The PDK used here is ASAP7 with modified .lib files: the timing, capacitance and power values were changed, while the .lef, .gds and wire RC files are unchanged. All results below are for the modified .lib, and differ from what the original PDK gives.

## src/rtl/var_bw_mul_pkg.sv

```systemverilog
// rtl/var_bw_mul_pkg.sv - shared constants, lane encoding and tag type for var_bw_mul_sched
// Purpose: widths, lane enum, per-issue tag struct and the lane-to-result helper.
// Ports: none (package).
package var_bw_mul_pkg;

  localparam int LAT      = 2;   // request-to-response latency in cycles, informational only
  localparam int NARROW_W = 8;
  localparam int WIDE_W   = 16;
  localparam int PROD_W   = 32;

  typedef enum logic [1:0] {
    LANE_NONE = 2'd0,
    LANE_LO   = 2'd1,
    LANE_HI   = 2'd2,
    LANE_FULL = 2'd3
  } lane_e;

  typedef struct packed {
    logic  valid;
    lane_e lane0;
    lane_e lane1;
  } tag_t;

  localparam tag_t TAG_IDLE = '{valid: 1'b0, lane0: LANE_NONE, lane1: LANE_NONE};

  // Narrow products occupy a 16-bit half of the product bus and are zero-extended.
  function automatic logic [PROD_W-1:0] lane_result(input lane_e lane, input logic [PROD_W-1:0] p);
    case (lane)
      LANE_FULL: lane_result = p;
      LANE_LO:   lane_result = {16'h0, p[15:0]};
      LANE_HI:   lane_result = {16'h0, p[31:16]};
      default:   lane_result = '0;
    endcase
  endfunction

endpackage

```

## src/rtl/var_bw_mul_sched_if.sv

```systemverilog
// rtl/var_bw_mul_sched_if.sv - client and multiplier bus bundle for var_bw_mul_sched
// Purpose: groups both request/response channels, the multiplier operand/product bus and pair_cnt.
// Ports (modport slave = scheduler side):
//   in : req{0,1}_valid, req{0,1}_wide, req{0,1}_a, req{0,1}_b, mul_p
//   out: req{0,1}_ready, rsp{0,1}_valid, rsp{0,1}_p, mul_para_mode, mul_a, mul_b, pair_cnt
// modport master is the mirror image (clients plus multiplier).
interface var_bw_mul_sched_if;
  import var_bw_mul_pkg::*;

  logic              req0_valid, req0_ready, req0_wide;
  logic [WIDE_W-1:0] req0_a, req0_b;
  logic              req1_valid, req1_ready, req1_wide;
  logic [WIDE_W-1:0] req1_a, req1_b;
  logic              rsp0_valid, rsp1_valid;
  logic [PROD_W-1:0] rsp0_p, rsp1_p;
  logic              mul_para_mode;
  logic [WIDE_W-1:0] mul_a, mul_b;
  logic [PROD_W-1:0] mul_p;
  logic [15:0]       pair_cnt;

  modport slave (
    input  req0_valid, req0_wide, req0_a, req0_b,
    input  req1_valid, req1_wide, req1_a, req1_b,
    input  mul_p,
    output req0_ready, req1_ready,
    output rsp0_valid, rsp0_p, rsp1_valid, rsp1_p,
    output mul_para_mode, mul_a, mul_b, pair_cnt
  );

  modport master (
    output req0_valid, req0_wide, req0_a, req0_b,
    output req1_valid, req1_wide, req1_a, req1_b,
    output mul_p,
    input  req0_ready, req1_ready,
    input  rsp0_valid, rsp0_p, rsp1_valid, rsp1_p,
    input  mul_para_mode, mul_a, mul_b, pair_cnt
  );

endinterface

```

## src/rtl/var_bw_mul_rr_arb.sv

```systemverilog
// rtl/var_bw_mul_rr_arb.sv - two-way round-robin arbiter with pair-grant override
// Purpose: grants one of two requesters per cycle, alternating under contention.
// Ports:
//   clk, rst_n      : clock, async active-low reset
//   req0, req1      : requests present
//   pair            : grant both this cycle; pointer is left untouched
//   gnt0, gnt1      : combinational grants
module var_bw_mul_rr_arb (
  input  logic clk,
  input  logic rst_n,
  input  logic req0,
  input  logic req1,
  input  logic pair,
  output logic gnt0,
  output logic gnt1
);

  logic rr_q;  // 0: req0 preferred, 1: req1 preferred

  always_comb begin
    gnt0 = 1'b0;
    gnt1 = 1'b0;
    if (pair) begin
      gnt0 = 1'b1;
      gnt1 = 1'b1;
    end else if (req0 && req1) begin
      gnt0 = !rr_q;
      gnt1 = rr_q;
    end else begin
      gnt0 = req0;
      gnt1 = req1;
    end
  end

  // A single grant hands preference to the other requester; paired or idle cycles keep it.
  always_ff @(posedge clk or negedge rst_n) begin
    if (!rst_n) begin
      rr_q <= 1'b0;
    end else if (gnt0 ^ gnt1) begin
      rr_q <= gnt0;
    end
  end

endmodule

```

## src/rtl/var_bw_mul_sched.sv

```systemverilog
// rtl/var_bw_mul_sched.sv - two-requester scheduler for the shared variable bit-width multiplier
// Purpose: arbitrates 8/16-bit multiply requests, packs simultaneous narrow requests into one
//   parallel-mode issue (when VAR_BW_MUL_PAIR_EN is defined), registers operands to the
//   multiplier and registers the product back per requester. Request-to-response latency is 2.
// Ports:
//   clk, rst_n : clock, async active-low reset
//   bus        : var_bw_mul_sched_if.slave (request/response channels, multiplier bus, pair_cnt)
// Configuration: VAR_BW_MUL_PAIR_EN enables narrow pairing and pair_cnt; otherwise pair_cnt is 0.
module var_bw_mul_sched
  import var_bw_mul_pkg::*;
(
  input  logic               clk,
  input  logic               rst_n,
  var_bw_mul_sched_if.slave  bus
);

  logic              pair;
  logic              gnt0, gnt1;
  logic              iss_mode;
  logic [WIDE_W-1:0] iss_a, iss_b;
  tag_t              iss_tag;
  tag_t              tag_q;

`ifdef VAR_BW_MUL_PAIR_EN
  assign pair = bus.req0_valid && bus.req1_valid && !bus.req0_wide && !bus.req1_wide;

  always_ff @(posedge clk or negedge rst_n) begin
    if (!rst_n) begin
      bus.pair_cnt <= '0;
    end else if (pair && (bus.pair_cnt != 16'hFFFF)) begin
      bus.pair_cnt <= bus.pair_cnt + 16'd1;
    end
  end
`else
  assign pair         = 1'b0;
  assign bus.pair_cnt = '0;
`endif

  var_bw_mul_rr_arb u_arb (
    .clk  (clk),
    .rst_n(rst_n),
    .req0 (bus.req0_valid),
    .req1 (bus.req1_valid),
    .pair (pair),
    .gnt0 (gnt0),
    .gnt1 (gnt1)
  );

  assign bus.req0_ready = gnt0;
  assign bus.req1_ready = gnt1;

  // Narrow req0 always rides the low lane and narrow req1 the high lane, so a solo narrow
  // issue and a paired issue share one encoding; the unused lane is zero.
  always_comb begin
    iss_mode      = 1'b1;
    iss_a         = '0;
    iss_b         = '0;
    iss_tag       = TAG_IDLE;
    iss_tag.valid = gnt0 || gnt1;
    if (gnt0) iss_tag.lane0 = bus.req0_wide ? LANE_FULL : LANE_LO;
    if (gnt1) iss_tag.lane1 = bus.req1_wide ? LANE_FULL : LANE_HI;
    if (gnt0 && bus.req0_wide) begin
      iss_mode = 1'b0;
      iss_a    = bus.req0_a;
      iss_b    = bus.req0_b;
    end else if (gnt1 && bus.req1_wide) begin
      iss_mode = 1'b0;
      iss_a    = bus.req1_a;
      iss_b    = bus.req1_b;
    end else begin
      if (gnt0) begin
        iss_a[NARROW_W-1:0] = bus.req0_a[NARROW_W-1:0];
        iss_b[NARROW_W-1:0] = bus.req0_b[NARROW_W-1:0];
      end
      if (gnt1) begin
        iss_a[WIDE_W-1:NARROW_W] = bus.req1_a[NARROW_W-1:0];
        iss_b[WIDE_W-1:NARROW_W] = bus.req1_b[NARROW_W-1:0];
      end
    end
  end

  // Operand and tag stage; operands hold on idle cycles to avoid needless toggling.
  always_ff @(posedge clk or negedge rst_n) begin
    if (!rst_n) begin
      bus.mul_para_mode <= 1'b0;
      bus.mul_a         <= '0;
      bus.mul_b         <= '0;
      tag_q             <= TAG_IDLE;
    end else begin
      tag_q <= iss_tag;
      if (iss_tag.valid) begin
        bus.mul_para_mode <= iss_mode;
        bus.mul_a         <= iss_a;
        bus.mul_b         <= iss_b;
      end
    end
  end

  // Result stage: each owner picks its lane out of the combinational product.
  always_ff @(posedge clk or negedge rst_n) begin
    if (!rst_n) begin
      bus.rsp0_valid <= 1'b0;
      bus.rsp1_valid <= 1'b0;
      bus.rsp0_p     <= '0;
      bus.rsp1_p     <= '0;
    end else begin
      bus.rsp0_valid <= tag_q.valid && (tag_q.lane0 != LANE_NONE);
      bus.rsp1_valid <= tag_q.valid && (tag_q.lane1 != LANE_NONE);
      bus.rsp0_p     <= lane_result(tag_q.lane0, bus.mul_p);
      bus.rsp1_p     <= lane_result(tag_q.lane1, bus.mul_p);
    end
  end

endmodule

```

## src/flat_wrapper.sv

```systemverilog
// flat-port wrapper written by rule: the top's interface ports become plain ports
module var_bw_mul_sched_flat import var_bw_mul_pkg::*;
  (clk, rst_n, bus_req0_valid, bus_req0_wide, bus_req0_a, bus_req0_b, bus_req1_valid, bus_req1_wide, bus_req1_a, bus_req1_b, bus_mul_p, bus_req0_ready, bus_req1_ready, bus_rsp0_valid, bus_rsp0_p, bus_rsp1_valid, bus_rsp1_p, bus_mul_para_mode, bus_mul_a, bus_mul_b, bus_pair_cnt);
  var_bw_mul_sched_if bus_i ();
  input  logic clk;
  input  logic rst_n;
  input wire logic [$bits(bus_i.req0_valid)-1:0] bus_req0_valid;
  input wire logic [$bits(bus_i.req0_wide)-1:0] bus_req0_wide;
  input wire logic [$bits(bus_i.req0_a)-1:0] bus_req0_a;
  input wire logic [$bits(bus_i.req0_b)-1:0] bus_req0_b;
  input wire logic [$bits(bus_i.req1_valid)-1:0] bus_req1_valid;
  input wire logic [$bits(bus_i.req1_wide)-1:0] bus_req1_wide;
  input wire logic [$bits(bus_i.req1_a)-1:0] bus_req1_a;
  input wire logic [$bits(bus_i.req1_b)-1:0] bus_req1_b;
  input wire logic [$bits(bus_i.mul_p)-1:0] bus_mul_p;
  output wire logic [$bits(bus_i.req0_ready)-1:0] bus_req0_ready;
  output wire logic [$bits(bus_i.req1_ready)-1:0] bus_req1_ready;
  output wire logic [$bits(bus_i.rsp0_valid)-1:0] bus_rsp0_valid;
  output wire logic [$bits(bus_i.rsp0_p)-1:0] bus_rsp0_p;
  output wire logic [$bits(bus_i.rsp1_valid)-1:0] bus_rsp1_valid;
  output wire logic [$bits(bus_i.rsp1_p)-1:0] bus_rsp1_p;
  output wire logic [$bits(bus_i.mul_para_mode)-1:0] bus_mul_para_mode;
  output wire logic [$bits(bus_i.mul_a)-1:0] bus_mul_a;
  output wire logic [$bits(bus_i.mul_b)-1:0] bus_mul_b;
  output wire logic [$bits(bus_i.pair_cnt)-1:0] bus_pair_cnt;
  assign bus_i.req0_valid = bus_req0_valid;
  assign bus_i.req0_wide = bus_req0_wide;
  assign bus_i.req0_a = bus_req0_a;
  assign bus_i.req0_b = bus_req0_b;
  assign bus_i.req1_valid = bus_req1_valid;
  assign bus_i.req1_wide = bus_req1_wide;
  assign bus_i.req1_a = bus_req1_a;
  assign bus_i.req1_b = bus_req1_b;
  assign bus_i.mul_p = bus_mul_p;
  assign bus_req0_ready = bus_i.req0_ready;
  assign bus_req1_ready = bus_i.req1_ready;
  assign bus_rsp0_valid = bus_i.rsp0_valid;
  assign bus_rsp0_p = bus_i.rsp0_p;
  assign bus_rsp1_valid = bus_i.rsp1_valid;
  assign bus_rsp1_p = bus_i.rsp1_p;
  assign bus_mul_para_mode = bus_i.mul_para_mode;
  assign bus_mul_a = bus_i.mul_a;
  assign bus_mul_b = bus_i.mul_b;
  assign bus_pair_cnt = bus_i.pair_cnt;
  var_bw_mul_sched u_core (.clk(clk), .rst_n(rst_n), .bus(bus_i));
endmodule
```

## config.mk

```make
export PLATFORM = asap7
export DESIGN_NAME = var_bw_mul_sched_flat
export DESIGN_NICKNAME = d
export VERILOG_FILES = /design/src/rtl/var_bw_mul_pkg.sv /design/src/rtl/var_bw_mul_sched_if.sv /design/src/rtl/var_bw_mul_rr_arb.sv /design/src/rtl/var_bw_mul_sched.sv /design/src/flat_wrapper.sv
export SDC_FILE = /design/constraint.sdc
export NUM_CORES = 1
export LEC_CHECK = 0
export BC_NLDM_LIB_FILES = /design/modified/asap7sc7p5t_AO_RVT_FF_nldm_211120.lib /design/modified/asap7sc7p5t_INVBUF_RVT_FF_nldm_220122.lib /design/modified/asap7sc7p5t_OA_RVT_FF_nldm_211120.lib /design/modified/asap7sc7p5t_SIMPLE_RVT_FF_nldm_211120.lib /design/modified/asap7sc7p5t_SEQ_RVT_FF_nldm_220123.lib
export BUFFER_PORTS_ARGS = -buffer_cell BUFx4_ASAP7_75t_R
export CORE_ASPECT_RATIO = 1.25
export CORE_MARGIN = 0.75
export CORE_UTILIZATION = 46
export CORNER = BC
export CTS_BUF_LIST = BUFx16f_ASAP7_75t_R
export DETAILED_ROUTE_END_ITERATION = 6
export HOLD_SLACK_MARGIN = 6.0
export PLACE_DENSITY = 0.89
export SKIP_CTS_REPAIR_TIMING = 1
export SYNTH_ARGS = -nofsm -noshare
export SYNTH_HDL_FRONTEND = slang
export SYNTH_SLANG_ARGS = --single-unit
```

## constraint.sdc

```tcl
# times in ps, capacitances in fF
create_clock -name clk -period 105 [get_ports clk]
set_input_delay 21 -clock clk [delete_from_list [all_inputs] [get_ports clk]]
set_output_delay 21 -clock clk [all_outputs]
set_load 10 [all_outputs]
```

## asap7_excerpts/config.mk

```make
# Excerpt of asap7/config.mk
# The design's config.mk overrides what is set with ?=.
export DONT_USE_CELLS          = *x1p*_ASAP7* *xp*_ASAP7*
export DONT_USE_CELLS          += SDF* ICG*
export MIN_ROUTING_LAYER       ?= M2
export MIN_CLK_ROUTING_LAYER   ?= M4
export MAX_ROUTING_LAYER       ?= M7
```

## asap7_excerpts/tech.lef

```lef
# Excerpt of asap7/lef/asap7_tech_1x_201209.lef
LAYER M1
  TYPE ROUTING ;
  DIRECTION VERTICAL ;
  PITCH 0.036 ;
  WIDTH 0.018 ;
END M1
LAYER M2
  TYPE ROUTING ;
  DIRECTION HORIZONTAL ;
  WIDTH 0.018 ;
  PITCH 0.045 0.036 ;
END M2
LAYER M3
  TYPE ROUTING ;
  DIRECTION VERTICAL ;
  PITCH 0.036 ;
  WIDTH 0.018 ;
END M3
LAYER M4
  TYPE ROUTING ;
  DIRECTION HORIZONTAL ;
  PITCH 0.048 ;
  WIDTH 0.024 ;
END M4
LAYER M5
  TYPE ROUTING ;
  DIRECTION VERTICAL ;
  PITCH 0.048 ;
  WIDTH 0.024 ;
END M5
LAYER M6
  TYPE ROUTING ;
  DIRECTION HORIZONTAL ;
  PITCH 0.064 ;
  WIDTH 0.032 ;
END M6
LAYER M7
  TYPE ROUTING ;
  DIRECTION VERTICAL ;
  PITCH 0.064 ;
  WIDTH 0.032 ;
  TYPE ROUTING ;
  DIRECTION VERTICAL ;
END M7
# Excerpt of asap7/lef/asap7sc7p5t_28_R_1x_220121a.lef
SITE asap7sc7p5t
  CLASS CORE ;
  SIZE 0.054 BY 0.270 ;
END asap7sc7p5t
```

## asap7_excerpts/setRC.tcl

```tcl
# Excerpt of asap7/setRC.tcl
# Resistance in kohm and capacitance in fF, per um of wire. Final timing uses extracted values instead.
set_layer_rc -layer M2 -resistance 4.62311E-02 -capacitance 1.84542E-01
set_layer_rc -layer M3 -resistance 3.63251E-02 -capacitance 1.53955E-01
set_layer_rc -layer M4 -resistance 2.03083E-02 -capacitance 1.89434E-01
set_layer_rc -layer M5 -resistance 1.93005E-02 -capacitance 1.71593E-01
set_layer_rc -layer M6 -resistance 1.18619E-02 -capacitance 1.76146E-01
set_layer_rc -layer M7 -resistance 1.25311E-02 -capacitance 1.47030E-01
set_wire_rc -signal -resistance 3.23151E-02 -capacitance 1.73323E-01
set_wire_rc -clock -resistance 5.13971E-02 -capacitance 1.44549E-01
```

## asap7_excerpts/modified/cells.lib

```liberty
/* modified .lib (not the original values) */
/* An excerpt, not the whole library; the values are the modified ones that the flow read. Cells:
   for some kinds of gate, the type with the most instances after synthesis (run 1). Some cells of
   the worst setup path after layout (run 1) are included. Some of that path's arcs have their delay
   table, with only the index points near the path's slews and loads. The other tables are samples,
   cut to their first index points. Units and nominal conditions, the same in each file, are given
   once. Other cells, attributes and tables are omitted. */
/* /design/modified/asap7sc7p5t_AO_RVT_FF_nldm_211120.lib (modified) */
library (asap7sc7p5t_AO_RVT_FF_nldm_211120) {
  delay_model : table_lookup;
  capacitive_load_unit (1,ff);
  leakage_power_unit : "1pW";
  time_unit : "1ps";
  voltage_unit : "1V";
  nom_voltage : 0.77;
  lu_table_template (delay_template_7x7_x1) {
    variable_1 : input_net_transition;
    variable_2 : total_output_net_capacitance;
  }
  cell (AO21x1_ASAP7_75t_R) {
    area : 0.08748;
    leakage_power () {
      value : 95.1375;
    }
    pin (Y) {
      direction : output;
      function : "(A1 * A2) + (B)";
      timing () {
        related_pin : "A1";
        timing_sense : positive_unate;
        timing_type : combinational;
        cell_rise (delay_template_7x7_x1) {
          index_1 ("5, 10, 20");
          index_2 ("0.72, 1.44, 2.88");
          values ( \
            "6.89108, 8.16234, 10.4394", \
            "7.38175, 8.65508, 10.9291", \
            "8.19414, 9.49077, 11.789" \
          );
        }
      }
    }
    pin (A1) {
      direction : input;
      capacitance : 0.644808;
      rise_capacitance : 0.644808;
      fall_capacitance : 0.636061;
    }
    pin (A2) {
      direction : input;
      capacitance : 0.65954;
      rise_capacitance : 0.65954;
      fall_capacitance : 0.659361;
    }
    pin (B) {
      direction : input;
      capacitance : 0.659842;
      rise_capacitance : 0.651891;
      fall_capacitance : 0.659842;
    }
  }
}
/* /design/modified/asap7sc7p5t_INVBUF_RVT_FF_nldm_220122.lib (modified) */
library (asap7sc7p5t_INVBUF_RVT_FF_nldm_211120) {
  lu_table_template (delay_template_7x7_x1) {
    variable_1 : input_net_transition;
    variable_2 : total_output_net_capacitance;
  }
  power_lut_template (power_template_7x7_x1) {
    variable_1 : input_transition_time;
    variable_2 : total_output_net_capacitance;
  }
  cell (BUFx2_ASAP7_75t_R) {
    area : 0.0729;
    leakage_power () {
      value : 125.249;
    }
    pin (Y) {
      direction : output;
      function : "A";
    }
    pin (A) {
      direction : input;
      capacitance : 0.519338;
      rise_capacitance : 0.519338;
      fall_capacitance : 0.519035;
    }
  }
  cell (BUFx6f_ASAP7_75t_R) {
    area : 0.1458;
    pin (Y) {
      direction : output;
      function : "A";
      timing () {
        related_pin : "A";
        timing_sense : positive_unate;
        timing_type : combinational;
        cell_fall (delay_template_7x7_x1) {
          index_1 ("5, 10, 20");
          index_2 ("5.76, 11.52");
          values ( \
            "11.0332, 13.308", \
            "12.4368, 14.7284", \
            "15.0103, 17.2599" \
          );
        }
      }
    }
    pin (A) {
      direction : input;
      capacitance : 1.19984;
      rise_capacitance : 1.19984;
      fall_capacitance : 1.19666;
    }
  }
  cell (INVx1_ASAP7_75t_R) {
    area : 0.04374;
    leakage_power () {
      value : 48.272;
    }
    pin (Y) {
      direction : output;
      function : "!A";
      internal_power () {
        related_pin : "A";
        rise_power (power_template_7x7_x1) {
          index_1 ("5, 10");
          index_2 ("0.72, 1.44, 2.88");
          values ( \
            "0.135819, 0.139881, 0.143214", \
            "0.130771, 0.133215, 0.13569" \
          );
        }
      }
    }
    pin (A) {
      direction : input;
      capacitance : 0.895668;
      rise_capacitance : 0.895618;
      fall_capacitance : 0.895668;
    }
  }
  cell (INVx5_ASAP7_75t_R) {
    area : 0.10206;
    pin (Y) {
      direction : output;
      function : "!A";
      timing () {
        related_pin : "A";
        timing_sense : negative_unate;
        timing_type : combinational;
        cell_rise (delay_template_7x7_x1) {
          index_1 ("10, 20, 40, 80");
          index_2 ("2.88, 5.76");
          values ( \
            "6.30717, 8.38795", \
            "8.22926, 10.998", \
            "10.8916, 14.5415", \
            "14.6596, 19.4756" \
          );
        }
      }
    }
    pin (A) {
      direction : input;
      capacitance : 4.22923;
      rise_capacitance : 4.22923;
      fall_capacitance : 4.22099;
    }
  }
}
/* /design/modified/asap7sc7p5t_OA_RVT_FF_nldm_211120.lib (modified) */
library (asap7sc7p5t_OA_RVT_FF_nldm_211120) {
  lu_table_template (delay_template_7x7_x1) {
    variable_1 : input_net_transition;
    variable_2 : total_output_net_capacitance;
  }
  cell (OA211x2_ASAP7_75t_R) {
    area : 0.11664;
    leakage_power () {
      value : 149.423;
    }
    pin (Y) {
      direction : output;
      function : "(A1 * B * C) + (A2 * B * C)";
      timing () {
        related_pin : "A1";
        timing_sense : positive_unate;
        timing_type : combinational;
        cell_rise (delay_template_7x7_x1) {
          index_1 ("5, 10");
          index_2 ("1.44, 2.88");
          values ( \
            "13.5513, 15.5704", \
            "14.5451, 16.4972" \
          );
        }
      }
    }
    pin (A1) {
      direction : input;
      capacitance : 0.600694;
      rise_capacitance : 0.595669;
      fall_capacitance : 0.600694;
    }
    pin (A2) {
      direction : input;
      capacitance : 0.633165;
      rise_capacitance : 0.632774;
      fall_capacitance : 0.633165;
    }
    pin (B) {
      direction : input;
      capacitance : 0.485089;
      rise_capacitance : 0.485089;
      fall_capacitance : 0.477623;
    }
    pin (C) {
      direction : input;
      capacitance : 0.49646;
      rise_capacitance : 0.49646;
      fall_capacitance : 0.487448;
    }
  }
}
/* /design/modified/asap7sc7p5t_SIMPLE_RVT_FF_nldm_211120.lib (modified) */
library (asap7sc7p5t_SIMPLE_RVT_FF_nldm_250407) {
  lu_table_template (delay_template_7x7) {
    variable_1 : input_net_transition;
    variable_2 : total_output_net_capacitance;
  }
  power_lut_template (power_template_7x7) {
    variable_1 : input_transition_time;
    variable_2 : total_output_net_capacitance;
  }
  cell (AND2x2_ASAP7_75t_R) {
    area : 0.08748;
    cell_leakage_power : 82.2506;
    leakage_power () {
      value : 82.2506;
    }
    pin (Y) {
      direction : output;
      function : "(A * B)";
      internal_power () {
        related_pin : "B";
        rise_power (power_template_7x7) {
          index_1 ("5, 10, 20");
          index_2 ("1.44, 2.88");
          values ( \
            "0.467754, 0.483374", \
            "0.460681, 0.474334", \
            "0.45178, 0.460225" \
          );
        }
      }
    }
    pin (A) {
      direction : input;
      capacitance : 0.610769;
      rise_capacitance : 0.610769;
      fall_capacitance : 0.598575;
    }
    pin (B) {
      direction : input;
      capacitance : 0.623172;
      rise_capacitance : 0.62223;
      fall_capacitance : 0.623172;
    }
  }
  cell (AND2x4_ASAP7_75t_R) {
    area : 0.1458;
    pin (Y) {
      direction : output;
      function : "(A * B)";
      timing () {
        related_pin : "A";
        timing_sense : positive_unate;
        timing_type : combinational;
        cell_fall (delay_template_7x7) {
          index_1 ("10, 20");
          index_2 ("2.88, 5.76");
          values ( \
            "15.4913, 17.6559", \
            "18.6955, 20.8584" \
          );
        }
      }
    }
    pin (A) {
      direction : input;
      capacitance : 1.21855;
      rise_capacitance : 1.21855;
      fall_capacitance : 1.19413;
    }
    pin (B) {
      direction : input;
      capacitance : 1.17428;
      rise_capacitance : 1.1722;
      fall_capacitance : 1.17428;
    }
  }
  cell (NAND2x1_ASAP7_75t_R) {
    area : 0.08748;
    cell_leakage_power : 93.4692;
    leakage_power () {
      value : 93.4692;
    }
    pin (Y) {
      direction : output;
      function : "(!A) + (!B)";
    }
    pin (A) {
      direction : input;
      capacitance : 1.11135;
      rise_capacitance : 1.11135;
      fall_capacitance : 1.07667;
    }
    pin (B) {
      direction : input;
      capacitance : 1.11297;
      rise_capacitance : 1.11131;
      fall_capacitance : 1.11297;
    }
  }
  cell (NAND2x2_ASAP7_75t_R) {
    area : 0.1458;
    pin (Y) {
      direction : output;
      function : "(!A) + (!B)";
      timing () {
        related_pin : "B";
        timing_sense : negative_unate;
        timing_type : combinational;
        cell_fall (delay_template_7x7) {
          index_1 ("5, 10, 20");
          index_2 ("1.44, 2.88, 5.76");
          values ( \
            "5.1439, 6.67336, 9.6232", \
            "6.27342, 8.10587, 11.1115", \
            "7.58723, 10.0067, 13.8443" \
          );
        }
      }
    }
    pin (A) {
      direction : input;
      capacitance : 2.16206;
      rise_capacitance : 2.16206;
      fall_capacitance : 2.09728;
    }
    pin (B) {
      direction : input;
      capacitance : 2.28841;
      rise_capacitance : 2.28449;
      fall_capacitance : 2.28841;
    }
  }
  cell (NOR2x1_ASAP7_75t_R) {
    area : 0.08748;
    cell_leakage_power : 77.0665;
    leakage_power () {
      value : 77.0665;
    }
    pin (Y) {
      direction : output;
      function : "(!A * !B)";
      timing () {
        related_pin : "A";
        timing_sense : negative_unate;
        timing_type : combinational;
        cell_rise (delay_template_7x7) {
          index_1 ("5, 10");
          index_2 ("0.72, 1.44, 2.88");
          values ( \
            "4.05001, 5.1776, 7.38302", \
            "4.77748, 5.94106, 8.15752" \
          );
        }
      }
    }
    pin (A) {
      direction : input;
      capacitance : 1.07855;
      rise_capacitance : 1.04222;
      fall_capacitance : 1.07855;
    }
    pin (B) {
      direction : input;
      capacitance : 1.09315;
      rise_capacitance : 1.09315;
      fall_capacitance : 1.09121;
    }
  }
  cell (TIEHIx1_ASAP7_75t_R) {
    area : 0.04374;
    cell_leakage_power : 1.15889;
    leakage_power () {
      value : 1.15889;
    }
    pin (H) {
      direction : output;
      function : "1";
    }
  }
}
/* /design/modified/asap7sc7p5t_SEQ_RVT_FF_nldm_220123.lib (modified) */
library (asap7sc7p5t_SEQ_RVT_FF_nldm_220123) {
  lu_table_template (delay_template_7x7) {
    variable_1 : input_net_transition;
    variable_2 : total_output_net_capacitance;
  }
  power_lut_template (passive_power_template_7x1) {
    variable_1 : input_transition_time;
  }
  cell (DFFASRHQNx1_ASAP7_75t_R) {
    area : 0.37908;
    leakage_power () {
      value : 295.54;
    }
    pin (QN) {
      direction : output;
      function : "IQN";
      timing () {
        related_pin : "CLK";
        timing_sense : non_unate;
        timing_type : rising_edge;
        cell_fall (delay_template_7x7) {
          index_1 ("10, 20, 40");
          index_2 ("5.76, 11.52");
          values ( \
            "42.8644, 54.3605", \
            "44.9402, 56.4342", \
            "48.0078, 59.5089" \
          );
        }
      }
    }
    pin (CLK) {
      direction : input;
      capacitance : 0.553467;
      rise_capacitance : 0.553467;
      fall_capacitance : 0.553254;
      internal_power () {
        when : "(!D * !RESETN * !SETN * !QN)";
        rise_power (passive_power_template_7x1) {
          index_1 ("5, 10");
          values ( \
            "0.311085, 0.306584" \
          );
        }
      }
    }
    pin (D) {
      direction : input;
      capacitance : 0.685772;
      rise_capacitance : 0.685772;
      fall_capacitance : 0.682562;
    }
    pin (RESETN) {
      direction : input;
      capacitance : 0.8832;
      rise_capacitance : 0.8832;
      fall_capacitance : 0.880333;
    }
    pin (SETN) {
      direction : input;
      capacitance : 1.28091;
      rise_capacitance : 1.27832;
      fall_capacitance : 1.28091;
    }
    ff (IQN,IQNN) {
      clear : "!SETN";
      clocked_on : "CLK";
      next_state : "!D";
      preset : "!RESETN";
    }
  }
}
```

Results with the modified .lib:
# Word level (Yosys, flattened, before mapping)
# Cells that the tools add are included.
[classes] eq_ne=6 n_mux=18 bitwise=1 n_reduce_logical=9
[ops] op="case mux 32 bit (3 select lines)" n=2
[ops] op="2-to-1 mux 16 bit" n=4
[ops] op="2-to-1 mux 8 bit" n=4
[ops] op="== test 2 bit, second input constant" n=4
[ops] op="2-to-1 mux 2 bit" n=3
[ops] op="logical AND 1 bit" n=5
[ops] op="2-to-1 mux 1 bit" n=5
[ops] op="== test 2 x 1 -> 1 bit, second input constant" n=2
[ops] op="nonzero test 2 bit" n=2
[ops] op="logical NOT 1 bit" n=1
[ops] op="logical OR 1 bit" n=1
[ops] op="XOR 1 bit" n=1
[totals] reg_bits=105 input_bits=102 word_cells=45

# Longest topological paths before layout
# Gate-level depths: netlist (run 1).
[depth] ltp_word=5 ltp_mapped=7

# By module
# From an unflattened synthesis (run 1), not the netlist that was laid out.
[hier_totals] cells_unflattened=482 area_unflattened_um2=70.596
[modules_own_cells] module="var_bw_mul_sched" instances=1 cells_each=472 area_per_inst_um2=69.503
[modules_own_cells] module="var_bw_mul_rr_arb" instances=1 cells_each=10 area_per_inst_um2=1.094

# Worst setup path before layout (run 1)
# Ideal clock, no wire load.
[synth_timing] path_type="reg2out" startpoint="register u_core.u_arb.rr_q" endpoint="output port bus_req0_ready" arrival_time_ps=109.4 required_time_ps=84.0 path_slack_ps=-25.4 stages_incl_launch_ff=6 path_buffers=2 cell_sequence="DFFASRHQNx1 -> BUFx3 -> INVx3 -> BUFx3 -> NAND2x1 -> AND2x2"
[synth_between] elab_chain_len=2
[synth_lines] element="start, declared" line="var_bw_mul_rr_arb.sv:18" source="logic rr_q;"
[synth_lines] element="start signal, assigned" line="var_bw_mul_rr_arb.sv:40" source="rr_q <= gnt0;"
[synth_lines] element="logical NOT 1 bit" line="var_bw_mul_rr_arb.sv:27" source="gnt0 = !rr_q;"
[synth_lines] element="2-to-1 mux 1 bit" line="var_bw_mul_rr_arb.sv:26" source="end else if (req0 && req1) begin"
[synth_lines] element="end, declared" line="flat_wrapper.sv:16" source="output wire logic [$bits(bus_i.req0_ready)-1:0] bus_req0_ready;"
# No other way between the ends.

# Worst setup path in the final report (run 1)
# Same ends and word-level chain as after synthesis.

# Cells and area after synthesis (run 1), for the excerpt's cell types
[synth_cell_usage] cell_type="INVx1" n=121 area_um2=5.293
[synth_cell_usage] cell_type="DFFASRHQNx1" n=105 area_um2=39.803
[synth_cell_usage] cell_type="AND2x2" n=51 area_um2=4.461
[synth_cell_usage] cell_type="AO21x1" n=48 area_um2=4.199
[synth_cell_usage] cell_type="BUFx2" n=36 area_um2=2.624
[synth_cell_usage] cell_type="OA211x2" n=33 area_um2=3.849
[synth_cell_usage] cell_type="NAND2x1" n=33 area_um2=2.887
[synth_cell_usage] cell_type="NOR2x1" n=3 area_um2=0.262
[synth_cell_usage] cell_type="TIEHIx1" n=1 area_um2=0.044
[synth_cell_usage] cell_type="types not in the excerpt (15)" n=85 area_um2=11.037
[synth_cell_usage] cell_type="total" n=516 area_um2=74.460

# Cell delays on the worst setup path of the routed design (run 1)
# Extracted parasitics: loads include the wires, and delays are computed at the effective capacitance, not at the whole load.
[layout_launch] path_type="reg2out" launch_clk_at_ps=32.2
[layout_arcs] cell_type="DFFASRHQNx1" arc="CLK to QN" edge_in_out="rise to fall" input_wire_delay_ps=0.0 in_slew_ps=12.3 fanout=3 output_load_fF=6.08 cell_delay_ps=43.6
[layout_arcs] cell_type="INVx5" arc="A to Y" edge_in_out="fall to rise" input_wire_delay_ps=0.9 in_slew_ps=32.6 fanout=2 output_load_fF=3.55 cell_delay_ps=10.5
[layout_arcs] cell_type="NAND2x2" arc="B to Y" edge_in_out="rise to fall" input_wire_delay_ps=0.6 in_slew_ps=13.1 fanout=2 output_load_fF=2.40 cell_delay_ps=7.9
[layout_arcs] cell_type="AND2x4" arc="A to Y" edge_in_out="fall to fall" input_wire_delay_ps=0.3 in_slew_ps=10.1 fanout=2 output_load_fF=2.15 cell_delay_ps=14.9
[layout_arcs] cell_type="BUFx6f" arc="A to Y" edge_in_out="fall to fall" input_wire_delay_ps=0.1 in_slew_ps=6.0 fanout=1 output_load_fF=10.19 cell_delay_ps=12.6
[layout_path_end] arrival_time_ps=124.6 required_time_ps=84.0 path_slack_ps=-40.6

Results with the modified .lib:
==> results of run 1 <==
## state kept, by name, summed over array words and instances, names as in the netlist
register                  flops
u_core.u_arb.rr_q             1
u_core.bus.rsp0_valid         1
u_core.bus.mul_b             16
u_core.bus.mul_a             16
u_core.bus.rsp1_valid         1
u_core.tag_q                  5
u_core.bus.mul_para_mode      1
u_core.bus.rsp0_p            32
u_core.bus.rsp1_p            32
## per-stage QoR
step	cells	setup slack, ps
CTS	954	-44.5
finish	1002	-40.6
global placement	938	-7.98
global route	1002	-42.9
floorplan	635	-7.61
detailed placement	938	-9.55
## placed cells by master (no fill, tap or decap)
cell	instances
AND2x4_ASAP7_75t_R	1
AOI21x1_ASAP7_75t_R	2
BUFx4_ASAP7_75t_R	101
NAND2x1_ASAP7_75t_R	32
INVx11_ASAP7_75t_R	1
INVx3_ASAP7_75t_R	2
DFFASRHQNx1_ASAP7_75t_R	105
TIEHIx1_ASAP7_75t_R	105
OA21x2_ASAP7_75t_R	1
INVx2_ASAP7_75t_R	4
OA211x2_ASAP7_75t_R	33
AND2x2_ASAP7_75t_R	50
BUFx2_ASAP7_75t_R	18
AO221x1_ASAP7_75t_R	16
TIELOx1_ASAP7_75t_R	16
INVx1_ASAP7_75t_R	117
AND3x1_ASAP7_75t_R	32
INVx5_ASAP7_75t_R	1
CKINVDCx6p67_ASAP7_75t_R	1
INVx6_ASAP7_75t_R	2
AO21x1_ASAP7_75t_R	48
AOI221x1_ASAP7_75t_R	16
AO21x2_ASAP7_75t_R	1
NAND2x2_ASAP7_75t_R	1
BUFx6f_ASAP7_75t_R	122
AOI211x1_ASAP7_75t_R	1
BUFx16f_ASAP7_75t_R	10
BUFx3_ASAP7_75t_R	51
BUFx12f_ASAP7_75t_R	2
NOR2x1_ASAP7_75t_R	3
INVx4_ASAP7_75t_R	3
## worst max-delay path, stage by stage, from the launching register on
cell and delay, ps:
DFFASRHQNx1_ASAP7_75t_R 44, INVx5_ASAP7_75t_R 10, NAND2x2_ASAP7_75t_R 8, AND2x4_ASAP7_75t_R 15
BUFx6f_ASAP7_75t_R 13
## layout make-up
type | instances | share of cell area [%]
Timing Repair Buffer | 294 | 29.4
Inverter | 125 | 4.98
Clock inverter | 6 | 0.685
Tap cell | 104 | 2.59
Tie cell | 121 | 4.52
Sequential cell | 105 | 34.0
Multi-Input combinational cell | 237 | 21.2
Clock buffer | 10 | 2.74
## power breakdown
group	total (mW)	switching [mW]	internal [mW]
Clock	1.80	0.695	1.11
Combinational	1.86	0.963	0.892
Sequential	1.24	0.0824	1.15
Total	4.89	1.74	3.15
## final timing paths
path	end	depth (start not counted)	slack [ps]	from
min reg2reg	u_core.bus.rsp1_valid	1	25	u_core.tag_q[4]
max reg2reg	u_core.bus.mul_b[13]	4	-12	u_core.u_arb.rr_q
min in group asynchronous	u_core.bus.rsp0_p[27]	2	9	rst_n
max	bus_req0_ready	4	-41	u_core.u_arb.rr_q
min	u_core.bus.mul_b[1]	3	6	bus_req1_b[1]
max in group asynchronous	u_core.bus.rsp0_p[3]	3	47	rst_n
## synth_stat cells, types with 3 or more instances
cell type	number	area share, %
OA211x2_ASAP7_75t_R	33	5.2
DFFASRHQNx1_ASAP7_75t_R	105	53
AOI221x1_ASAP7_75t_R	16	4.4
NAND2x1_ASAP7_75t_R	33	3.9
AND2x2_ASAP7_75t_R	51	6.0
NOR2x1_ASAP7_75t_R	3	0.35
AO21x1_ASAP7_75t_R	48	5.6
AO221x1_ASAP7_75t_R	16	3.1
INVx1_ASAP7_75t_R	121	7.1
AND3x1_ASAP7_75t_R	32	3.8
BUFx2_ASAP7_75t_R	36	3.5
BUFx3_ASAP7_75t_R	6	0.70
BUFx12f_ASAP7_75t_R	3	1.1
## metal layers
layer  vias to the layer above  share of wire [%]  track usage, %
M1                        2258                  -               -
M2                        3115                 29            20.5
M3                         507                 54            23.6
M4                         117                 12            4.07
M5                           0                5.0            3.73
M6                           0                  0               0
M7                           -                  0               0
## cells by family (layout without fill, tap and decap cells)
kind of cell           Yosys count  in the layout
buffers and inverters          172            435
and+or+nand+nor                119            119
AOI/OAI and AO/OA              118            118
other                            2            121
DFF                            105            105
==> flow_results.org, run 1 <==
** Drt
- The routed design has 1910 µm of wire.
- Vias/cell :: 5.99
- DR DRC count :: 0
- Detailed routing inserted a total of 5,997 vias.
- Remaining number of nets flagged by the antenna check after routing :: 0
- Detailed-routing iteration count for the pre-antenna-repair pass :: 3
- After the first detailed-routing iteration, the DRC count stood at 148.
- M2 WL :: 550 µm
- Dividing the detail-routed wire length by the instance count gives 1.91 µm.
- Summed over all nets, wire length on M3 after detailed routing comes to 1040 µm.
- Summed over all nets, wire length on M4 after detailed routing comes to 225 µm.

** Timing
- Headroom to the max-slew limit came out at 77.4%.
- Sum of negative setup slack :: -519 ps
- Maximum frequency from static timing analysis :: 6870 MHz
- Of the available clock period, the critical path in the final layout requires 139%.
- Transition time at the pin with the least slew margin :: 72.2 ps
- Setup repair after global routing could not meet its margin everywhere.
- # setup viols final :: 104
- On the final layout, the worst clock skew is 3.91 ps.
- The routed design could run at a clock period as short as 146 ps.
- Hold is met by 6.38 ps.
- Hold violation count in the final report :: 0
- The count of pins over their slew limit is 0.
- Once routing completed, OpenROAD measured the worst setup slack at -40.6 ps.

** GRT
- Vias in the first global route :: 5,683
- Across every metal layer, demand over resource in global routing totals 10.6%.
- The first global-routing pass estimated 2720 µm of wire.
- Entering global routing, the biggest net connects 27 pins.
- The total overflow left after global routing is 0.

** Floorplan
- The total area inside the core boundary comes to 159 µm².
- I/O pin cnt :: 219
- In this run the vertical extent of the chip is 15.7 µm.
- Once the floorplan was initialized, standard cells occupied 46.8% of the core.
- From left edge to right edge, the die measures 12.9 µm.
- The floorplan has 52 rows.
- Die outline area :: 203 µm²

** Cells and area
- Relative to the synthesized area, the layout overhead comes to 57.3%.
- Layout Nets :: 995
- Cells with a size suffix above 1 make up 45.1% of the layout.
- FF/Latch Area :: 39.8 µm²
- Area of the multi-input gates :: 24.8 µm²
- The repair_antennas step left the layout with diodes totalling 0.
- Once layout is complete, the utilization of the core stands at 73.6%.
- Fill cell instance count of the final layout :: 682
- Final cell area excluding filler cells :: 117 µm²

** Yosys
- Average footprint of a synthesized cell :: 0.144 µm²
- Dominant register cell in the synthesized netlist :: DFFASRHQNx1_ASAP7_75t_R
- Synth Cell Area :: 74.5 µm²
- Synthesis produced a netlist whose cell count is 516.
- After synthesis, the netlist uses 24 different library cells.
- Main combinational cell family by area after synthesis :: compound AO/OA/AOI/OAI gates
- After Yosys synthesis, XOR and XNOR cells account for 0% of the synthesized area.
- Fraction of the mapped netlist area in simple logic gates :: 14.0%
- Complex-gate fraction of the synthesized area :: 19.2%
- For this run, the number of Yosys warnings is 1.
- Count of state elements after synthesis :: 105
- Sequential cells were found to cover 53.5% of the synthesized design area.
- Area share of fa/ha/maj cells after synthesis :: 0%
- Async SR Flop Fraction :: 100%

** Run status
- The checks that failed: negative setup slack.
- Outcome :: complete, but fails checks

** CTS
- In this run the clock root is driven by a BUFx16f_ASAP7_75t_R.
- Number of sinks handled by clock tree synthesis :: 105
- Clock latency of the later-clocked register in the worst-skew pair :: 32 ps
- The clock passes through at most 2 buffers.
- Cts bufs inserted :: 9
- Number of levels in the clock H-tree :: 3
- Clock-pin slew reported for the worst setup and hold paths after clock tree synthesis :: 12 ps
- TritonCTS built the clock tree.

** Placement
- Routability-driven placement finished with a final weighted congestion of 0.535.
- Half-perimeter wire length after detailed placement :: 1400 µm
- Port Buffers :: 202
- DP Area :: 104 µm²

** Critical path
- STA classifies the critical path startpoint as a register.
- Critical path type :: reg2out
- For the worst setup path, the data arrival time is 125 ps.
- At the worst endpoint, the required time is 84 ps.
- The worst setup path is captured at a primary output.
- In this run the worst path has a maximum fanout of 3.

** Power and ir drop
- The design draws 4.89 mW.
- For this design the static power due to leakage is 89.3 nW.
- Across the VDD grid, the largest voltage drop is 16.1 mV.
- For this design the ratio of total power to cell area is 41,700 nW/µm².

** Flow run
- Maximum Capacitance Violations :: 0

** Worst hold path
- Type of the tightest min-delay check :: in2reg
Power figures use the tool's default switching activity.
==> inputs of run 2 (changes only) <==
ABC_AREA = 1   (was default)
CORE_MARGIN = default   (was 0.75)
PLACE_DENSITY = 0.78   (was 0.89)
Results with the modified .lib:
==> run 2 against run 1 <==
Highest routed layer unchanged. The flow still finishes with violations (negative setup slack). Critical endpoint unchanged. Sequential power fell by 6%. First-iteration DRC count fell by 52%. Clock skew fell by 1.5 ps. Fmax rose by 18%. Die area rose by 7.2%. Synthesized cell count fell by 3.5%. Clock power fell by 8%. Final cell count rose by 4.7%. Largest power group unchanged.
==> flow_results.org, run 2 <==
** Timing
- The final worst slack came to -18.9 ps (was -40.6 ps).
- The fmax came to 8070 MHz (was 6870 MHz).
- Transition time at the pin with the least slew margin :: 46.9 ps (was 72.2 ps)
- Setup repair after global routing missed its margin :: yes (unchanged)
- The final-layout setup total negative slack is -243 ps (was -519 ps).
- The count of pins over their slew limit came to 0 (unchanged).
- Part of the cycle the worst path needs :: 118% (was 139%)
- Max transition margin :: 85.3% (was 77.4%)
- The shortest clock period the worst path allows after layout was 124 ps (was 146 ps).
- # setup viols final :: 90 (was 104)
- Largest clock skew in the final design :: 2.41 ps (was 3.91 ps)
- Hold violation count in the final report :: 0 (unchanged)

** Drt
- DR DRC count :: 0 (unchanged)
- Vias :: 6,041 (was 5,997)
- Remaining number of nets flagged by the antenna check after routing :: 0 (unchanged)
- The number of DRC markers in iteration 0 is 71 (was 148).
- The ratio of routed vias to standard cells came to 5.76 (was 5.99).
- Detailed-route wire length per cell :: 1.87 µm (was 1.91 µm)
- Post-detailed-routing wire length :: 1960 µm (was 1910 µm)
- The first-pass iteration count of the detailed router came to 3 (unchanged).

** Critical path
- Maximum net fanout on the critical path :: 6 (was 3)
- Reg2reg start :: u_core.u_arb.rr_q (unchanged)
- The endpoint of the most critical register-to-register path is u_core.bus.mul_a[14] (was u_core.bus.mul_b[13]).
- The maximum cell stage delay along the critical path came to 34 ps (was 44 ps).
- Master of the slowest instance on the critical path :: DFFASRHQNx1_ASAP7_75t_R (unchanged)
- The path type of the worst setup path was reg2out (unchanged).
- The startpoint type of the worst setup path was a register (unchanged).
- The critical path required time is 84 ps (about the same).
- CP arrival :: 103 ps (was 125 ps)
- Worst reg-to-reg path cell count :: 6 (was 4)
- Worst reg2reg setup slack :: -6 ps (was -12 ps)
- Cell breakdown of the critical path :: INVx2 > AOI21x1 > BUFx6f (was INVx5 > NAND2x2 > AND2x4 > BUFx6f)
- Nature of the critical path endpoint :: primary output (unchanged)

** Run status
- Outcome: complete, but fails checks (unchanged).
- Violated checks :: negative setup slack (unchanged)

** Power and ir drop
- The net switching share of the total power was 36.3% (was 35.6%).
- Maximum VDD drop :: 19.2 mV (was 16.1 mV)
- The total internal power is 2.93 mW (was 3.15 mW).
- Power Dens Cells :: 37,900 nW/µm² (was 41,700 nW/µm²)
- Static power due to leakage :: 90.4 nW (was 89.3 nW)
- The combinational share of power was 38.7% (was 37.9%).
- Overall power consumption :: 4.59 mW (was 4.89 mW)
- Clock network power share :: 35.9% (was 36.8%)
- Net switching component of the power :: 1.67 mW (was 1.74 mW)
- The part of the power in registers is 25.5% (was 25.3%).

** CTS
- The clock latency at the later pin of the worst-skew pair was 30 ps (was 32 ps).
- Clock-pin slew reported for the worst setup and hold paths after clock tree synthesis :: 11 ps (was 12 ps)
- The CTS H-tree depth is 3 (unchanged).
- The library cell used as clock root buffer is BUFx16f_ASAP7_75t_R (unchanged).
- The largest buffer count on any clock path is 2 (unchanged).
- Cts bufs inserted :: 9 (unchanged)
- CTS tree :: built (unchanged)
- Number of sinks handled by clock tree synthesis :: 105 (unchanged)

** Cells and area
- ANT cells :: 0 (unchanged)
- Growth of design area from synthesis to finish :: 62.8% (was 57.3%)
- Commonest non-fill, non-tap cells in the layout: BUFx6f_ASAP7_75t_R (121), DFFASRHQNx1_ASAP7_75t_R (105), TIEHIx1_ASAP7_75t_R (105) (was BUFx6f_ASAP7_75t_R (122), INVx1_ASAP7_75t_R (117), DFFASRHQNx1_ASAP7_75t_R (105), TIEHIx1_ASAP7_75t_R (105), BUFx4_ASAP7_75t_R (101)).
- Post-route insts no fill :: 1,049 (was 1,002)
- The commonest non-fill, non-tap cell in the layout is BUFx6f_ASAP7_75t_R (unchanged).
- The final layout net count came to 1,043 (was 995).
- Final design utilization :: 76.2% (was 73.6%)
- The share of cells above drive strength 1 was 45.0% (was 45.1%).
- Largest registers :: u_core.bus.rsp0_p: 32 flops, u_core.bus.rsp1_p: 32 flops (unchanged)

** GRT
- Aggregate global-route resource usage :: 10.3% (was 10.6%)
- The largest net degree at the start of global routing is 24 (was 27).
- Remaining global-route overflow :: 0 (unchanged)
- The wire length of the first global-routing pass was 2820 µm (was 2720 µm).
- The via count of the first global-routing pass was 5,445 (was 5,683).

** Yosys
- The async set-or-reset flop fraction in the synthesized netlist is 100% (unchanged).
- The mean area per synthesized cell was 0.150 µm² (was 0.144 µm²).
- The number of warnings reported in the yosys synthesis log is 1 (unchanged).
- Dominant register cell in the synthesized netlist :: DFFASRHQNx1_ASAP7_75t_R (unchanged)
- Most common library cells after synthesis: DFFASRHQNx1_ASAP7_75t_R (105), INVx1_ASAP7_75t_R (104), AOI21x1_ASAP7_75t_R (82) (was INVx1_ASAP7_75t_R (121), DFFASRHQNx1_ASAP7_75t_R (105), AND2x2_ASAP7_75t_R (51)).
- Number of distinct standard cells referenced by the synthesized netlist :: 22 (was 24)
- The library cell occupying the most area in the post-synthesis netlist is DFFASRHQNx1_ASAP7_75t_R (unchanged).
- The top cell type's share of synthesized area was 53.4% (was 53.5%).
- The post-synthesis instance area is 74.5 µm² (about the same).
- The most common cell in the synthesized netlist was DFFASRHQNx1_ASAP7_75t_R (was INVx1_ASAP7_75t_R).
- The sequential cell area fraction in the yosys report was 53.4% (was 53.5%).
- Area contributors post-synth :: DFFASRHQNx1_ASAP7_75t_R (53%), AOI21x1_ASAP7_75t_R (13%), INVx1_ASAP7_75t_R (6.1%), NOR2x1_ASAP7_75t_R (6.1%), AO22x1_ASAP7_75t_R (5.6%) (was DFFASRHQNx1_ASAP7_75t_R (53%), INVx1_ASAP7_75t_R (7.1%), AND2x2_ASAP7_75t_R (6.0%), AO21x1_ASAP7_75t_R (5.6%), OA211x2_ASAP7_75t_R (5.2%))
- The number of storage elements in the synthesis netlist is 105 (unchanged).
- The synthesized netlist cell count came to 498 (was 516).

** Floorplan
- Die outline area :: 217 µm² (was 203 µm²)
- Vertical extent of the die :: 16.2 µm (was 15.7 µm)
- The starting utilization of the core area is 46.8% (about the same).
- The I/O pin total came to 219 (unchanged).
- The width of the chip came to 13.4 µm (was 12.9 µm).
- Core Area :: 159 µm² (unchanged)
- Number of rows in the core area :: 52 (unchanged)

** Placement
- The post-detailed-placement half-perimeter wirelength is 1500 µm (was 1400 µm).
- The global placement routability congestion is 0.558 (was 0.535).
- Placed cell count :: 919 (was 938)
- Port Buffers :: 202 (unchanged)

** Flow run
- Maximum Capacitance Violations :: 0 (unchanged)

** Worst hold path
- The class of the most critical hold timing path is in2async (was in2reg).
run 2: changes by cell type in the layout (fill, tap and decap cells not counted), moves of 3 or more:
cell / before / now
INVx2_ASAP7_75t_R: 4 / 35
OA211x2_ASAP7_75t_R: 33 / 0
NAND2x2_ASAP7_75t_R: 1 / 12
INVx1_ASAP7_75t_R: 117 / 72
AOI221x1_ASAP7_75t_R: 16 / 0
AND2x2_ASAP7_75t_R: 50 / 0
NAND2x1_ASAP7_75t_R: 32 / 20
BUFx2_ASAP7_75t_R: 18 / 81
AO221x1_ASAP7_75t_R: 16 / 0
NOR2x1_ASAP7_75t_R: 3 / 52
AO22x1_ASAP7_75t_R: 0 / 32
AO21x1_ASAP7_75t_R: 48 / 2
AOI21x1_ASAP7_75t_R: 2 / 82
BUFx3_ASAP7_75t_R: 51 / 54
run 2: final cells by class:
| class | count | area [µm²] |
|---|---|---|
| sequential | 105 | 39.8 |
| timing repair buffer | 357 | 38.6 |
| fill | 700 | 37.9 |
| multi-input combinational | 237 | 25.5 |
| inverter | 110 | 5.48 |
| tie | 121 | 5.29 |
| tap | 104 | 3.03 |
| clock buffer | 9 | 2.89 |
| clock inverter | 6 | 0.729 |
run 2: worst max path at each step:
stage                       from              endpoint  slack, ps
6_report       u_core.u_arb.rr_q        bus_req0_ready        -19
5_1_grt        u_core.u_arb.rr_q        bus_req0_ready        -21
4_1_cts        u_core.u_arb.rr_q        bus_req0_ready        -31
3_5_place_dp      bus_req1_valid   u_core.bus.mul_b[4]          2
3_3_place_gp   u_core.u_arb.rr_q        bus_req0_ready          3
2_1_floorplan  u_core.u_arb.rr_q  u_core.bus.mul_a[13]       -0.2
run 2: cell families after synthesis:
family          synth area share [%]
buf+inv                         12.5
compound gates                  19.5
simple gates                    14.5
flops                           53.4
other cells                    0.117
run 2: power groups by stage:
stage                     Clock, mW  Combinational [mW]  Sequential, mW
final                          1.65                1.78            1.17
after floorplan                   0               0.926            1.17
after global routing           1.69                1.83            1.17
after CTS                      1.65                1.46            1.16
after global placement            0                1.45            1.17
after detailed placement          0                1.46            1.17
run 2: per-layer routing:
| metal | share of wire [%] | GRT usage [%] | wire length [µm] |
|---|---|---|---|
| M3 | 56 | 23.0 | 1100 |
| M6 | 0 | 0 | 0 |
| M4 | 11 | 4.05 | 220 |
| M5 | 3.5 | 2.42 | 69 |
| M2 | 29 | 20.4 | 575 |
| M7 | 0 | 0 | 0 |
run 2: per-stage QoR:
step	setup WS, ps	hold WS [ps]	area (µm²)
final	-18.9	5.61	121
after global routing	-21.5	5.75	121
after CTS	-31.2	-1.43	107
after detailed placement	2.12	32.5	104
after global placement	3.31	32.3	104
after floorplan	-0.212	8.49	79.9
run 2: critical path: cells and delay by family (launching register included):
| kind | cells | cell delay, ps |
|---|---|---|
| AO/OA/AOI/OAI | 1 | 12 |
| buffers and inverters | 2 | 25 |
| flip-flops | 1 | 34 |
==> inputs of run 3 (changes only) <==
CORE_ASPECT_RATIO = 0.75   (was 1.25)
Results with the modified .lib:
==> run 3 against run 2 <==
The flow still finishes with violations (negative setup slack). Worst hold slack better by 1.9 ps. Register-to-register slack hardly changed. Count of clock-buffer cells in the layout stayed put. Largest cell class unchanged.
==> flow_results.org, run 3 (synthesis results as in run 2) <==
** CTS
- The library cell used as clock root buffer is BUFx16f_ASAP7_75t_R (unchanged).
- Number of levels in the clock H-tree :: 3 (unchanged)
- The post-CTS clock slew at the launch and capture registers of the worst setup and hold paths came to 10 ps (was 11 ps).
- CTS tree :: built (unchanged)
- The count of clock tree sinks was 105 (unchanged).
- Cts bufs inserted :: 9 (unchanged)
- The largest buffer count on any clock path came to 2 (unchanged).
- Clock latency of the later-clocked register in the worst-skew pair :: 31 ps (was 30 ps)

** Critical path
- The maximum fanout along the worst path was 2 (was 6).
- The critical path required time is 84 ps (about the same).
- Startpoint type of the worst setup path :: register (unchanged)
- The maximum cell stage delay along the critical path is 35 ps (was 34 ps).
- Critical path type :: reg2out (unchanged)
- The data arrival time of the critical path came to 103 ps (about the same).
- Cell breakdown of the critical path :: BUFx3 > AOI21x1 > BUFx6f (was INVx2 > AOI21x1 > BUFx6f)
- Master of the slowest instance on the critical path :: DFFASRHQNx1_ASAP7_75t_R (unchanged)
- Nature of the critical path endpoint :: primary output (unchanged)

** Timing
- The fmax came to 8080 MHz (was 8070 MHz).
- The shortest clock period the worst path allows after layout came to 124 ps (about the same).
- The count of pins over their slew limit came to 0 (unchanged).
- Transition time at the pin with the least slew margin :: 51.5 ps (was 46.9 ps)
- Max transition margin :: 83.9% (was 85.3%)
- The part of the cycle the worst path needs is 118% (about the same).
- Largest clock skew in the final design :: 3.14 ps (was 2.41 ps)
- Setup repair after global routing missed its margin: yes (unchanged).
- Setup slack after layout :: -18.7 ps (was -18.9 ps)
- The number of endpoints with negative hold slack in the final report came to 0 (unchanged).
- # setup viols final :: 111 (was 90)

** Cells and area
- Final design utilization :: 75.4% (was 76.2%)
- Layout Nets :: 1,029 (was 1,043)
- Leading cell type in the layout, fill and taps excluded :: BUFx6f_ASAP7_75t_R (unchanged)
- The count of fill cells added during filler insertion was 663 (was 700).
- Post-route insts no fill :: 1,012 (was 1,049)
- The share of cells above drive strength 1 came to 43.7% (was 45.0%).
- Commonest non-fill, non-tap cells in the layout :: BUFx6f_ASAP7_75t_R (119), DFFASRHQNx1_ASAP7_75t_R (105), TIEHIx1_ASAP7_75t_R (105) (was BUFx6f_ASAP7_75t_R (121), DFFASRHQNx1_ASAP7_75t_R (105), TIEHIx1_ASAP7_75t_R (105))
- Largest registers :: u_core.bus.rsp0_p: 32 flops, u_core.bus.rsp1_p: 32 flops (unchanged)
- ANT cells :: 0 (unchanged)
- Growth of design area from synthesis to finish :: 59.9% (was 62.8%)
- The post-route cell area is 119 µm² (was 121 µm²).

** Run status
- Outcome: complete, but fails checks (unchanged).
- Violated checks: negative setup slack (unchanged).

** GRT
- Aggregate global-route resource usage :: 10.3% (about the same)
- The via count of the first global-routing pass was 5,544 (was 5,445).
- Largest net degree at the start of global routing :: 25 (was 24)
- The wire length of the first global-routing pass was 2820 µm (about the same).
- Remaining global-route overflow :: 0 (unchanged)

** Floorplan
- Vertical extent of the die :: 13.0 µm (was 16.2 µm)
- Number of rows in the core area :: 40 (was 52)
- The width of the chip was 16.7 µm (was 13.4 µm).
- The floorplan core area is 158 µm² (was 159 µm²).
- I/O pin cnt :: 219 (unchanged)
- The die area was 217 µm² (about the same).
- Initial Utilization :: 47.1% (was 46.8%)

** Drt
- The ratio of routed vias to standard cells was 6.13 (was 5.76).
- The via count came to 6,205 (was 6,041).
- The wire length per cell after detailed routing came to 1.98 µm (was 1.87 µm).
- Remaining number of nets flagged by the antenna check after routing :: 0 (unchanged)
- Total M4 wirelength after detailed routing :: 271 µm (was 220 µm)
- Post-detailed-routing wire length :: 2010 µm (was 1960 µm)
- The M2 wire length came to 682 µm (was 575 µm).
- The number of DRC markers in iteration 0 came to 75 (was 71).
- The count of unresolved DRC violations after routing came to 0 (unchanged).
- The first-pass iteration count of the detailed router came to 2 (was 3).
- The amount of wire on M3 after detailed routing was 969 µm (was 1100 µm).

** Power and ir drop
- The total leakage power is 88.8 nW (was 90.4 nW).
- The power density over the cells is 38,300 nW/µm² (was 37,900 nW/µm²).
- The worst vdd rail ir drop is 19.2 mV (about the same).

** Flow run
- Maximum Capacitance Violations :: 0 (unchanged)

** Worst hold path
- Type of the tightest min-delay check :: in2reg (was in2async)

** Placement
- The global placement routability congestion came to 0.546 (was 0.558).
- Placed cell count :: 884 (was 919)
- The number of port buffers came to 202 (unchanged).
- Worst setup slack after placement :: 0.123 ps (was 2.12 ps)
- Half-perimeter wire length after detailed placement :: 1470 µm (was 1500 µm)
- The placed standard-cell area came to 102 µm² (was 104 µm²).
-- run 3: critical path, delay by kind of cell (launching register included) --
family / cells / cell delay (ps)
AO/OA/AOI/OAI: 1 / 6
flip-flops: 1 / 35
buffers and inverters: 2 / 28
-- run 3: layout make-up --
type	instances	area [µm²]	area share [%]
clock inverter	7	0.496	0.416
sequential	105	39.8	33.4
clock buffer	9	2.89	2.42
multi-input combinational	237	25.3	21.3
tie	121	5.29	4.44
tap	80	2.33	1.96
timing repair buffer	343	37.5	31.5
inverter	110	5.50	4.62
-- run 3: layer usage --
metal / track usage [%] / vias up / part of all wire (%)
M3: 18.7 / 526 / 48
M6: 0 / 0 / 0
M1: - / 2264 / -
M5: 3.09 / 0 / 4.1
M7: 0 / - / 0
M4: 6.20 / 106 / 14
M2: 23.1 / 3309 / 34
-- run 3: path summary, 6_finish.rpt --
check                      cells past startpoint                    end  slack (ps)              start
setup reg to reg                               7   u_core.bus.mul_a[12]          -6  u_core.u_arb.rr_q
setup / recovery                               3         bus_req1_ready         -19  u_core.u_arb.rr_q
min in group asynchronous                      2    u_core.bus.mul_b[6]           8              rst_n
hold / removal                                 3    u_core.bus.mul_a[7]           8      bus_req1_a[7]
hold reg to reg                                2  u_core.bus.rsp0_valid          35    u_core.tag_q[4]
max in group asynchronous                      3  u_core.bus.rsp0_p[26]          52              rst_n
-- run 3: stage by stage --
stage | hold WS [ps] | power (mW) | TNS, ps
floorplan | 8.49 | 2.09 | -0.526
global placement | 32.1 | 2.60 | 0
detailed placement | 32.2 | 2.60 | 0
CTS | -1.36 | 4.22 | -848
global route | 5.65 | 4.67 | -709
finish | 7.53 | 4.56 | -289
-- run 3: report_power, final --
group	leakage (nW)	total (mW)	internal [mW]	switching [mW]
Combinational	66.3	1.77	0.813	0.952
Clock	4.71	1.62	0.989	0.633
Sequential	17.8	1.17	1.11	0.0634
Total	88.8	4.56	2.91	1.65
